### src/rtl/gmii_tx_arbiter_pkg.sv
// Shared types and sizing helpers for the GMII transmit arbiter.
// State encoding, default parameter values and counter-width functions live here.
package eth_tx_arb_pkg;

    typedef enum logic [1:0] {
        ST_IDLE  = 2'd0,
        ST_GRANT = 2'd1,
        ST_XMIT  = 2'd2,
        ST_IFG   = 2'd3
    } arb_state_t;

    localparam int DEF_NUM_REQ     = 2;
    localparam int DEF_IFG_CYCLES  = 12;
    localparam int DEF_GNT_TIMEOUT = 64;
    localparam int DEF_MAX_FRAME   = 1530;

    // Width of a counter that must hold values 0..max_val inclusive.
    function automatic int cnt_width(input int max_val);
        return (max_val < 2) ? 1 : $clog2(max_val + 1);
    endfunction

    function automatic int idx_width(input int n);
        return (n < 2) ? 1 : $clog2(n);
    endfunction

endpackage

### src/rtl/gmii_tx_arbiter_if.sv
// Request/grant and per-source GMII bundle between frame sources and the arbiter.
// master = the sources side, slave = the arbiter.
interface gmii_tx_arbiter_if #(
    parameter int NUM_REQ = 2
);
    logic [NUM_REQ-1:0]   req;
    logic [NUM_REQ-1:0]   gnt;
    logic [NUM_REQ-1:0]   src_tx_en;
    logic [8*NUM_REQ-1:0] src_txd;
    logic                 gmii_tx_en;
    logic [7:0]           gmii_txd;
    logic                 busy;
    logic                 trunc_pulse;

    modport master (
        output req, src_tx_en, src_txd,
        input  gnt, gmii_tx_en, gmii_txd, busy, trunc_pulse
    );

    modport slave (
        input  req, src_tx_en, src_txd,
        output gnt, gmii_tx_en, gmii_txd, busy, trunc_pulse
    );

endinterface

### src/rtl/gmii_tx_arbiter_rr_arbiter.sv
// Combinational round-robin pick: first set request at or after i_rr_ptr, wrapping.
// o_valid is low when no request is pending.
module rr_arbiter
    import eth_tx_arb_pkg::*;
#(
    parameter  int NUM_REQ = 2,
    localparam int IDX_W   = idx_width(NUM_REQ)
) (
    input  logic [NUM_REQ-1:0] i_req,
    input  logic [IDX_W-1:0]   i_rr_ptr,
    output logic               o_valid,
    output logic [IDX_W-1:0]   o_winner
);

    localparam logic [IDX_W:0] NUM_REQ_V = (IDX_W + 1)'(NUM_REQ);

    logic [IDX_W:0]   w_sum;
    logic [IDX_W-1:0] w_idx;

    // NOTE: every output and temporary gets a default before the loop, so no path infers a latch.
    always_comb begin
        o_valid  = 1'b0;
        o_winner = '0;
        w_sum    = '0;
        w_idx    = '0;
        for (int i = 0; i < NUM_REQ; i++) begin
            w_sum = {1'b0, i_rr_ptr} + (IDX_W + 1)'(i);
            if (w_sum >= NUM_REQ_V) begin
                w_sum = w_sum - NUM_REQ_V;
            end
            w_idx = w_sum[IDX_W-1:0];
            if (!o_valid && i_req[w_idx]) begin
                o_valid  = 1'b1;
                o_winner = w_idx;
            end
        end
    end

endmodule

### src/rtl/gmii_tx_arbiter.sv
// Shares one GMII transmit path between NUM_REQ frame sources: per-frame round-robin grant,
// registered byte mux, forced inter-frame gap, grant timeout and oversize truncation.
module gmii_tx_arbiter
    import eth_tx_arb_pkg::*;
#(
    parameter int NUM_REQ     = DEF_NUM_REQ,
    parameter int IFG_CYCLES  = DEF_IFG_CYCLES,
    parameter int GNT_TIMEOUT = DEF_GNT_TIMEOUT,
    parameter int MAX_FRAME   = DEF_MAX_FRAME
) (
    input  logic             gmii_tx_clk,
    input  logic             rst,
    gmii_tx_arbiter_if.slave io_bus
);

    localparam int IDX_W  = idx_width(NUM_REQ);
    localparam int BYTE_W = cnt_width(MAX_FRAME);
    localparam int WAIT_W = cnt_width(GNT_TIMEOUT);
    localparam int IFG_W  = cnt_width(IFG_CYCLES);

    localparam logic [IDX_W-1:0]  IDX_LAST  = IDX_W'(NUM_REQ - 1);
    localparam logic [BYTE_W-1:0] BYTE_LAST = BYTE_W'(MAX_FRAME);
    localparam logic [WAIT_W-1:0] WAIT_LAST = WAIT_W'(GNT_TIMEOUT - 1);
    localparam logic [IFG_W-1:0]  IFG_LAST  = IFG_W'(IFG_CYCLES - 1);

    arb_state_t         r_state;
    arb_state_t         w_state_nxt;

    logic [IDX_W-1:0]   r_rr_ptr;
    logic [IDX_W-1:0]   r_sel;
    logic [NUM_REQ-1:0] r_gnt;
    logic               r_tx_en;
    logic [7:0]         r_txd;
    logic               r_trunc;
    logic [BYTE_W-1:0]  r_byte_cnt;
    logic [WAIT_W-1:0]  r_wait_cnt;
    logic [IFG_W-1:0]   r_ifg_cnt;

    logic               w_arb_valid;
    logic [IDX_W-1:0]   w_arb_winner;
    logic               w_sel_en;
    logic [7:0]         w_sel_txd;
    logic               w_fwd;
    logic [NUM_REQ-1:0] w_gnt_nxt;
    logic               w_tx_en_nxt;
    logic [7:0]         w_txd_nxt;
    logic               w_trunc_nxt;

    rr_arbiter #(
        .NUM_REQ (NUM_REQ)
    ) u_rr_arbiter (
        .i_req    (io_bus.req),
        .i_rr_ptr (r_rr_ptr),
        .o_valid  (w_arb_valid),
        .o_winner (w_arb_winner)
    );

    // Only the granted source's lane is ever looked at; the others cannot reach GMII.
    always_comb begin
        w_sel_en  = 1'b0;
        w_sel_txd = 8'h00;
        for (int i = 0; i < NUM_REQ; i++) begin
            if (r_sel == IDX_W'(i)) begin
                w_sel_en  = io_bus.src_tx_en[i];
                w_sel_txd = io_bus.src_txd[8*i +: 8];
            end
        end
    end

    // A byte is forwarded in XMIT only while the frame is still under the size limit.
    assign w_fwd = w_sel_en && (r_byte_cnt != BYTE_LAST);

    // NOTE: sequential state uses non-blocking assignments so every register samples pre-edge values.
    always_ff @(posedge gmii_tx_clk or posedge rst) begin
        if (rst) begin
            r_state <= ST_IDLE;
        end else begin
            r_state <= w_state_nxt;
        end
    end

    always_comb begin
        w_state_nxt = r_state;
        case (r_state)
            ST_IDLE: begin
                if (w_arb_valid) w_state_nxt = ST_GRANT;
            end
            ST_GRANT: begin
                if (w_sel_en)                       w_state_nxt = ST_XMIT;
                else if (r_wait_cnt == WAIT_LAST)   w_state_nxt = ST_IDLE;
            end
            ST_XMIT: begin
                if (!w_fwd) w_state_nxt = ST_IFG;
            end
            ST_IFG: begin
                if (r_ifg_cnt == IFG_LAST) w_state_nxt = ST_IDLE;
            end
            default: w_state_nxt = ST_IDLE;
        endcase
    end

    // Next values for the registered outputs; GMII is idle unless a byte is forwarded.
    always_comb begin
        w_gnt_nxt   = r_gnt;
        w_tx_en_nxt = 1'b0;
        w_txd_nxt   = 8'h00;
        w_trunc_nxt = 1'b0;
        case (r_state)
            ST_IDLE: begin
                if (w_arb_valid) w_gnt_nxt = NUM_REQ'(1) << w_arb_winner;
            end
            ST_GRANT: begin
                if (w_sel_en) begin
                    w_tx_en_nxt = 1'b1;
                    w_txd_nxt   = w_sel_txd;
                end else if (r_wait_cnt == WAIT_LAST) begin
                    w_gnt_nxt = '0;
                end
            end
            ST_XMIT: begin
                if (w_fwd) begin
                    w_tx_en_nxt = 1'b1;
                    w_txd_nxt   = w_sel_txd;
                end else begin
                    w_gnt_nxt   = '0;
                    w_trunc_nxt = w_sel_en;
                end
            end
            default: w_gnt_nxt = '0;
        endcase
    end

    always_ff @(posedge gmii_tx_clk or posedge rst) begin
        if (rst) begin
            r_gnt    <= '0;
            r_tx_en  <= 1'b0;
            r_txd    <= 8'h00;
            r_trunc  <= 1'b0;
            r_rr_ptr <= '0;
            r_sel    <= '0;
        end else begin
            r_gnt   <= w_gnt_nxt;
            r_tx_en <= w_tx_en_nxt;
            r_txd   <= w_txd_nxt;
            r_trunc <= w_trunc_nxt;
            if (r_state == ST_IDLE && w_arb_valid) begin
                r_sel    <= w_arb_winner;
                r_rr_ptr <= (w_arb_winner == IDX_LAST) ? '0 : w_arb_winner + IDX_W'(1);
            end
        end
    end

    // Byte count starts at 1 because the GRANT->XMIT edge already forwards the first byte.
    always_ff @(posedge gmii_tx_clk or posedge rst) begin
        if (rst) begin
            r_byte_cnt <= '0;
            r_wait_cnt <= '0;
            r_ifg_cnt  <= '0;
        end else begin
            r_wait_cnt <= (r_state == ST_GRANT) ? r_wait_cnt + WAIT_W'(1) : '0;
            r_ifg_cnt  <= (r_state == ST_IFG)   ? r_ifg_cnt + IFG_W'(1)   : '0;
            if (r_state == ST_GRANT && w_sel_en) begin
                r_byte_cnt <= BYTE_W'(1);
            end else if (r_state == ST_XMIT && w_fwd) begin
                r_byte_cnt <= r_byte_cnt + BYTE_W'(1);
            end
        end
    end

    assign io_bus.gnt         = r_gnt;
    assign io_bus.gmii_tx_en  = r_tx_en;
    assign io_bus.gmii_txd    = r_txd;
    assign io_bus.trunc_pulse = r_trunc;
    assign io_bus.busy        = (r_state != ST_IDLE);

endmodule

### src/flat_wrapper.sv
// flat-port wrapper written by rule: the top's interface ports become plain ports
module gmii_tx_arbiter_flat import eth_tx_arb_pkg::*;
#(
    parameter int NUM_REQ     = DEF_NUM_REQ,
    parameter int IFG_CYCLES  = DEF_IFG_CYCLES,
    parameter int GNT_TIMEOUT = DEF_GNT_TIMEOUT,
    parameter int MAX_FRAME   = DEF_MAX_FRAME
)
  (gmii_tx_clk, rst, io_bus_req, io_bus_src_tx_en, io_bus_src_txd, io_bus_gnt, io_bus_gmii_tx_en, io_bus_gmii_txd, io_bus_busy, io_bus_trunc_pulse);
  gmii_tx_arbiter_if #(.NUM_REQ(NUM_REQ)) io_bus_i ();
  input  logic gmii_tx_clk;
  input  logic rst;
  input wire logic [$bits(io_bus_i.req)-1:0] io_bus_req;
  input wire logic [$bits(io_bus_i.src_tx_en)-1:0] io_bus_src_tx_en;
  input wire logic [$bits(io_bus_i.src_txd)-1:0] io_bus_src_txd;
  output wire logic [$bits(io_bus_i.gnt)-1:0] io_bus_gnt;
  output wire logic [$bits(io_bus_i.gmii_tx_en)-1:0] io_bus_gmii_tx_en;
  output wire logic [$bits(io_bus_i.gmii_txd)-1:0] io_bus_gmii_txd;
  output wire logic [$bits(io_bus_i.busy)-1:0] io_bus_busy;
  output wire logic [$bits(io_bus_i.trunc_pulse)-1:0] io_bus_trunc_pulse;
  assign io_bus_i.req = io_bus_req;
  assign io_bus_i.src_tx_en = io_bus_src_tx_en;
  assign io_bus_i.src_txd = io_bus_src_txd;
  assign io_bus_gnt = io_bus_i.gnt;
  assign io_bus_gmii_tx_en = io_bus_i.gmii_tx_en;
  assign io_bus_gmii_txd = io_bus_i.gmii_txd;
  assign io_bus_busy = io_bus_i.busy;
  assign io_bus_trunc_pulse = io_bus_i.trunc_pulse;
  gmii_tx_arbiter #(.NUM_REQ(NUM_REQ), .IFG_CYCLES(IFG_CYCLES), .GNT_TIMEOUT(GNT_TIMEOUT), .MAX_FRAME(MAX_FRAME)) u_core (.gmii_tx_clk(gmii_tx_clk), .rst(rst), .io_bus(io_bus_i));
endmodule
### config.mk
export PLATFORM = asap7
export DESIGN_NAME = gmii_tx_arbiter_flat
export DESIGN_NICKNAME = d
export VERILOG_FILES = /design/src/rtl/gmii_tx_arbiter_pkg.sv /design/src/rtl/gmii_tx_arbiter_if.sv /design/src/rtl/gmii_tx_arbiter_rr_arbiter.sv /design/src/rtl/gmii_tx_arbiter.sv /design/src/flat_wrapper.sv
export SDC_FILE = /design/constraint.sdc
export NUM_CORES = 1
export LEC_CHECK = 0
export BUFFER_PORTS_ARGS = -buffer_cell BUFx2_ASAP7_75t_R
export CAP_MARGIN = 20
export CORE_UTILIZATION = 58
export CORNER = WC
export CTS_BUF_LIST = BUFx2_ASAP7_75t_R
export DETAILED_ROUTE_END_ITERATION = 8
export HOLD_SLACK_MARGIN = 3.0
export PLACE_DENSITY = 0.83
export SETUP_SLACK_MARGIN = 20.0
export SYNTH_ARGS = -nofsm -noshare
export SYNTH_HDL_FRONTEND = slang
export SYNTH_SLANG_ARGS = --single-unit
### constraint.sdc
# times in ps, capacitances in fF
create_clock -name gmii_tx_clk -period 430 [get_ports gmii_tx_clk]
set_input_delay 86 -clock gmii_tx_clk [delete_from_list [all_inputs] [get_ports gmii_tx_clk]]
set_output_delay 86 -clock gmii_tx_clk [all_outputs]
set_load 5 [all_outputs]
After elaboration in Yosys (flattened, before gate mapping)
Cells that the tools add are included.
{ "word_totals": {"reg_bits": 38, "inputBits": 22, "out_inout_bits": 13, "word_cells": 80} }
{ "classes": {"add_sub_neg": 7, "order_cmp": 4, "eq_ne": 12, "shift": 1, "mux": 35, "n_reduce_logical": 11} }
{ "op_table": {"columns": ["cell", "count"], "rows": [
  ["2-to-1 mux 8 bit", 3],
  ["2-to-1 mux 11 bit", 2],
  ["2-to-1 mux 1 bit", 16],
  ["2-to-1 mux 2 bit", 8],
  ["one-hot mux 8 bit (2 select lines)", 1],
  ["adder 11 x 1 -> 11 bit, second input constant", 1],
  ["inequality test 11 bit, second input constant", 1],
  ["one-hot mux 2 bit (4 select lines)", 1],
  ["AND reduction 4 bit", 2],
  ["adder 7 x 1 -> 7 bit, second input constant", 1],
  ["== test 7 x 6 -> 1 bit, second input constant", 1],
  ["2-to-1 mux 7 bit", 1],
  ["inequality test 2 x 1 -> 1 bit, second input constant", 3],
  ["one-hot mux 2 bit (3 select lines)", 1],
  ["logical AND 1 bit", 5],
  ["adder 4 x 1 -> 4 bit, second input constant", 1],
  ["== test 2 bit, second input constant", 2],
  ["== test 4 bit, second input constant", 1],
  ["< comparator 1 x 2 -> 1 bit, second input constant", 2],
  ["2-to-1 mux 4 bit", 1],
  ["inequality test 2 bit, second input constant", 2],
  ["nonzero test 2 bit", 2],
  ["inequality test 3 x 1 -> 1 bit, second input constant", 1],
  ["adder 1 x 1 -> 2 bit, second input constant", 1],
  ["other kinds (9)", 10]
]} }

Logic depth before layout (Yosys ltp)
{ "depth": {"ltp_word": 11, "depth_mapped": 8} }

By module
Synthesis repeated with hierarchy kept, for this count alone.
{ "unflattened": {"hier_cells": 200, "area_unflattened_um2": 29.277} }
{ "modules_own_cells": {"columns": ["module", "n_inst", "cells_per_inst", "area_per_inst_um2"], "rows": [
  ["gmii_tx_arbiter", 1, 197, 29.014],
  ["rr_arbiter", 1, 3, 0.262]
]} }

Worst setup path after synthesis
No wires, ideal clock.
{ "synth_path": {"kind": "register to register", "from": "reg u_core.r_byte_cnt[7]", "to": "reg u_core.r_gnt[0] (netlist: u_core.io_bus.gnt[0])", "setup_ps": 10.9, "arrival_time_ps": 405.1, "required_ps": 419.1, "path_slack_ps": 13.9, "stages_incl_launch_ff": 7, "path_buffers": 1, "synth_period_minus_slack_ps": 416.1, "path_cell_list": "DFFASRHQNx1 > OR3x2 > NOR2x2 > AOI211x1 > OR3x1 > AO32x1 > BUFx3"} }
{ "synth_between": {"elab_chain_cells": 4} }
{ "synth_lines": {"columns": ["element", "line_no", "text"], "rows": [
  ["start: declaration", "gmii_tx_arbiter.sv:35", "logic [BYTE_W-1:0] r_byte_cnt;"],
  ["start signal: assignment", "gmii_tx_arbiter.sv:165", "r_byte_cnt <= r_byte_cnt + BYTE_W'(1);"],
  ["inequality test 11 bit", "gmii_tx_arbiter.sv:71", "assign w_fwd = w_sel_en && (r_byte_cnt != BYTE_LAST);"],
  ["logical AND 1 bit", "gmii_tx_arbiter.sv:71", null],
  ["inequality test 2 bit (no source line)", null, null],
  ["AND reduction 4 bit (no source line)", null, null],
  ["end signal: assignment", "gmii_tx_arbiter.sv:142", "r_gnt <= w_gnt_nxt;"],
  ["end: declaration", "gmii_tx_arbiter.sv:31", "logic [NUM_REQ-1:0] r_gnt;"]
]} }
Every way passes these cells.
A chain may end at the register's enable or synchronous reset.

Final worst setup path
{ "layout_path": {"from": "reg u_core.r_wait_cnt[2]", "to": "reg u_core.r_gnt[0] (netlist: u_core.io_bus.gnt[0])"} }
{ "layout_between": {"elab_chain_cells": 3} }
{ "layout_lines": {"columns": ["element", "line_no", "text"], "rows": [
  ["start: declaration", "gmii_tx_arbiter.sv:36", "logic [WAIT_W-1:0] r_wait_cnt;"],
  ["start signal: assignment", "gmii_tx_arbiter.sv:160", "r_wait_cnt <= (r_state == ST_GRANT) ? r_wait_cnt + WAIT_W'(1) : '0;"],
  ["== test 7 x 6 -> 1 bit", "gmii_tx_arbiter.sv:116", "end else if (r_wait_cnt == WAIT_LAST) begin"],
  ["inequality test 2 x 1 -> 1 bit (no source line)", null, null],
  ["AND reduction 4 bit (no source line)", null, null]
]} }
Every way passes these cells.

==> results by group <==
Critical path
  – Largest fanout on the critical path: 3
  – Worst path arrival time: 471 ps
  – CP required: 500 ps
  – CP Capture Type: register
  – CP Class: reg -> reg
  – Crit path launch type: register
  – Worst r2r path cells: 5

Route
  – Via Count: 1955
  – Via-to-Cell Ratio: 5.871
  – Drt first pass iters: 3
  – Post-Route WL: 489 µm
  – DRC errors left: 0
  – WL per Instance: 1.468 µm
  – ANT nets after route: 0
  – Initial drt markers: 39

Global route
  – Largest net degree at the start of global routing: 39
  – Number of global-route vias before repair: 1802
  – First-pass GRT wire length: 798 µm
  – Grt ovf: 0
  – Total GRT Usage: 0.07942

CTS
  – CTS tree: done
  – CTS H-tree depth: 2
  – CTS Buf Count: 5
  – CTS Buffer Depth: 2
  – Clock Pin Slew Worst Setup and Hold Paths: 54 ps
  – Root Buffer: BUFx2
  – Worst skew pair latency: 79 ps
  – Sink Count: 38
  – # hold bufs at CTS: 0

Worst hold path
  – Hold WC Path Type: in -> reg
  – Worst hold path cell count: 3

Outcome
  – Status: complete, no violations

Timing
  – Crit path time final: 400.9 ps
  – RSZ-0062 raised after global routing: no
  – Fmax: 2.494 GHz
  – Fin crit share: 0.9323
  – Fin Clk Skew: 10.51 ps
  – Slew headroom: 0.2320
  – Final setup viols: 0
  – Tightest Pin Transition: 245.8 ps
  – Setup TNS: 0 ps
  – Max-slew violation count: 0
  – Hold Slack: 40.80 ps
  – Final Hold Viols: 0

Synth
  – Ys Warns: 1
  – FFs w/ async S/R, synth: 1.000
  – Avg Synthesized Cell Area: 0.1478 µm²
  – FF+latch count, synth: 38
  – Synthesized area: 28.52 µm²
  – Sequential share of the synthesized area: 0.5051
  – Post-synthesis cell type count: 32
  – Synth Flop Type: DFFASRHQNx1
  – Gate Count Post-Synth: 193

Layout
  – Filler cell count: 229
  – Area grow syn2layout: 24.44%
  – Share of cells above drive strength 1: 0.3852
  – Antenna diode count: 0
  – Nets@finish: 304

Floorplan
  – Chip Width: 9.012 µm
  – Num ports: 35
  – Core area: 47.02 µm²
  – Die area: 81.22 µm²
  – Row cnt: 25
  – Die H: 9.012 µm
  – Effective utilization at floorplan: 0.6065

Job
  – MaxCap Viol Count: 0

Power
  – Pleak: 346.8 nW
  – Maximum VDD drop: 2.046 mV
  – Pwr Density: 7813 nW/µm²
  – Overall power: 277.3 µW

Place
  – Final GP Congestion: 0.5747
  – Dpl hpwl: 376.7 µm
  – Port Buffers: 34
[what timing repair did]
action,in CTS,in global routing
resized for setup,1,5
setup buffers,2,6
setup endpoints to repair,12,2
cloned,0,0
[critical path, cell delays in order (launching register included)]
cell	delay [ps]
DFFASRHQNx1	118
OR5x1	84
OR3x1	55
AND2x2	38
OR3x1	48
AO32x1	48
[cell type report]
type | count | area (µm²) | share of cell area
Tap cell | 50 | 1.458 | 0.04108
Clock inverter | 2 | 0.1166 | 0.003287
Timing Repair Buffer | 52 | 3.864 | 0.1089
Clock buffer | 6 | 0.4374 | 0.01233
Inverter | 27 | 1.225 | 0.03451
Sequential cell | 38 | 14.41 | 0.4059
Multi-Input combinational cell | 120 | 12.32 | 0.3472
Tie cell | 38 | 1.662 | 0.04684
[synthesized netlist by cell type (2+ instances only)]
cell         count  area (µm²)
AND2x2          26       2.274
AND3x1          13       1.137
AO21x1          17       1.487
AO32x1           2      0.2333
AOI211x1         2      0.3499
AOI21x1          3      0.3499
BUFx2            4      0.2916
BUFx3            2      0.1750
DFFASRHQNx1     38       14.41
INVx1           26       1.137
NAND2x1          7      0.6124
NOR2x1           5      0.4374
OA211x2          2      0.2333
OA21x2           2      0.2041
OAI21x1          6      0.6998
OR2x2            4      0.3499
OR3x1           10      0.8748
OR4x1            5      0.5103
XNOR2x2          2      0.3208
XOR2x2           5      0.8019
[final timing paths]
check	startpoint	endpoint	slack, ps
max	u_core.r_wait_cnt[2]	u_core.io_bus.gnt[0]	29
min	io_bus_req[1]	u_core.r_rr_ptr	41
max reg2reg	u_core.r_wait_cnt[2]	u_core.io_bus.gnt[0]	29
min reg2reg	u_core.io_bus.gnt[1]	u_core.io_bus.gnt[1]	101
max in group asynchronous	rst	u_core.io_bus.trunc_pulse	307
min in group asynchronous	rst	u_core.r_byte_cnt[5]	61
[cells by family after synthesis]
group	share of synthesized area
flops	0.5051
buf+inv	0.06339
compound gates	0.1457
simple gates	0.2449
other cells	0.001534
xor+xnor	0.03937
[routing by layer]
| metal | vias up | wire (µm) | global-route usage |
|---|---|---|---|
| M4 | 24 | 49 | 0.02344 |
| M2 | 1025 | 165 | 0.1707 |
| M7 | - | 0 | 0 |
| M5 | 0 | 21 | 0.03272 |
| M1 | 772 | - | - |
| M6 | 0 | 0 | 0 |
| M3 | 134 | 253 | 0.1625 |
[registers in the layout (all words and copies together), names as in the netlist]
name,count
u_core.io_bus.gmii_tx_en,1
u_core.r_wait_cnt,7
u_core.r_state,2
u_core.io_bus.gmii_txd,8
u_core.r_sel,1
u_core.r_byte_cnt,11
u_core.r_rr_ptr,1
u_core.io_bus.trunc_pulse,1
u_core.r_ifg_cnt,4
u_core.io_bus.gnt,2
[where the power goes]
group          total [mW]  switching [mW]  internal (mW)
combinational       0.129          0.0629         0.0654
sequential          0.112          0.0164         0.0951
clock              0.0371          0.0250         0.0120
total               0.277           0.104          0.173
[per-stage QoR]
step           setup WS (ps)  area, µm²    util  std cells
5_1_grt                17.52      35.49  0.7547        333
6_report               29.10      35.49  0.7547        333
3_3_place_gp           12.69      34.20  0.7274        317
4_1_cts                3.061      34.92  0.7426        327
2_1_floorplan          13.94      30.14       -        230
3_5_place_dp           1.386      34.20  0.7274        317
[cells in the final DEF (no fill, tap or decap), types with 5 or more instances in the layout]
cell type    synthesis  routed
DFFASRHQNx1         38      38
OR3x1               10      10
NAND2x1              7       7
AND2x2              26      25
INVx1               26      24
AO21x1              17      17
BUFx2                4      55
INVx2                1       5
AND3x1              13      13
TIEHIx1              1      38
NOR2x1               5       5
OR4x1                5       5
OAI21x1              6       6
XOR2x2               5       5
No activity file was read; power rests on OpenSTA's default activity.
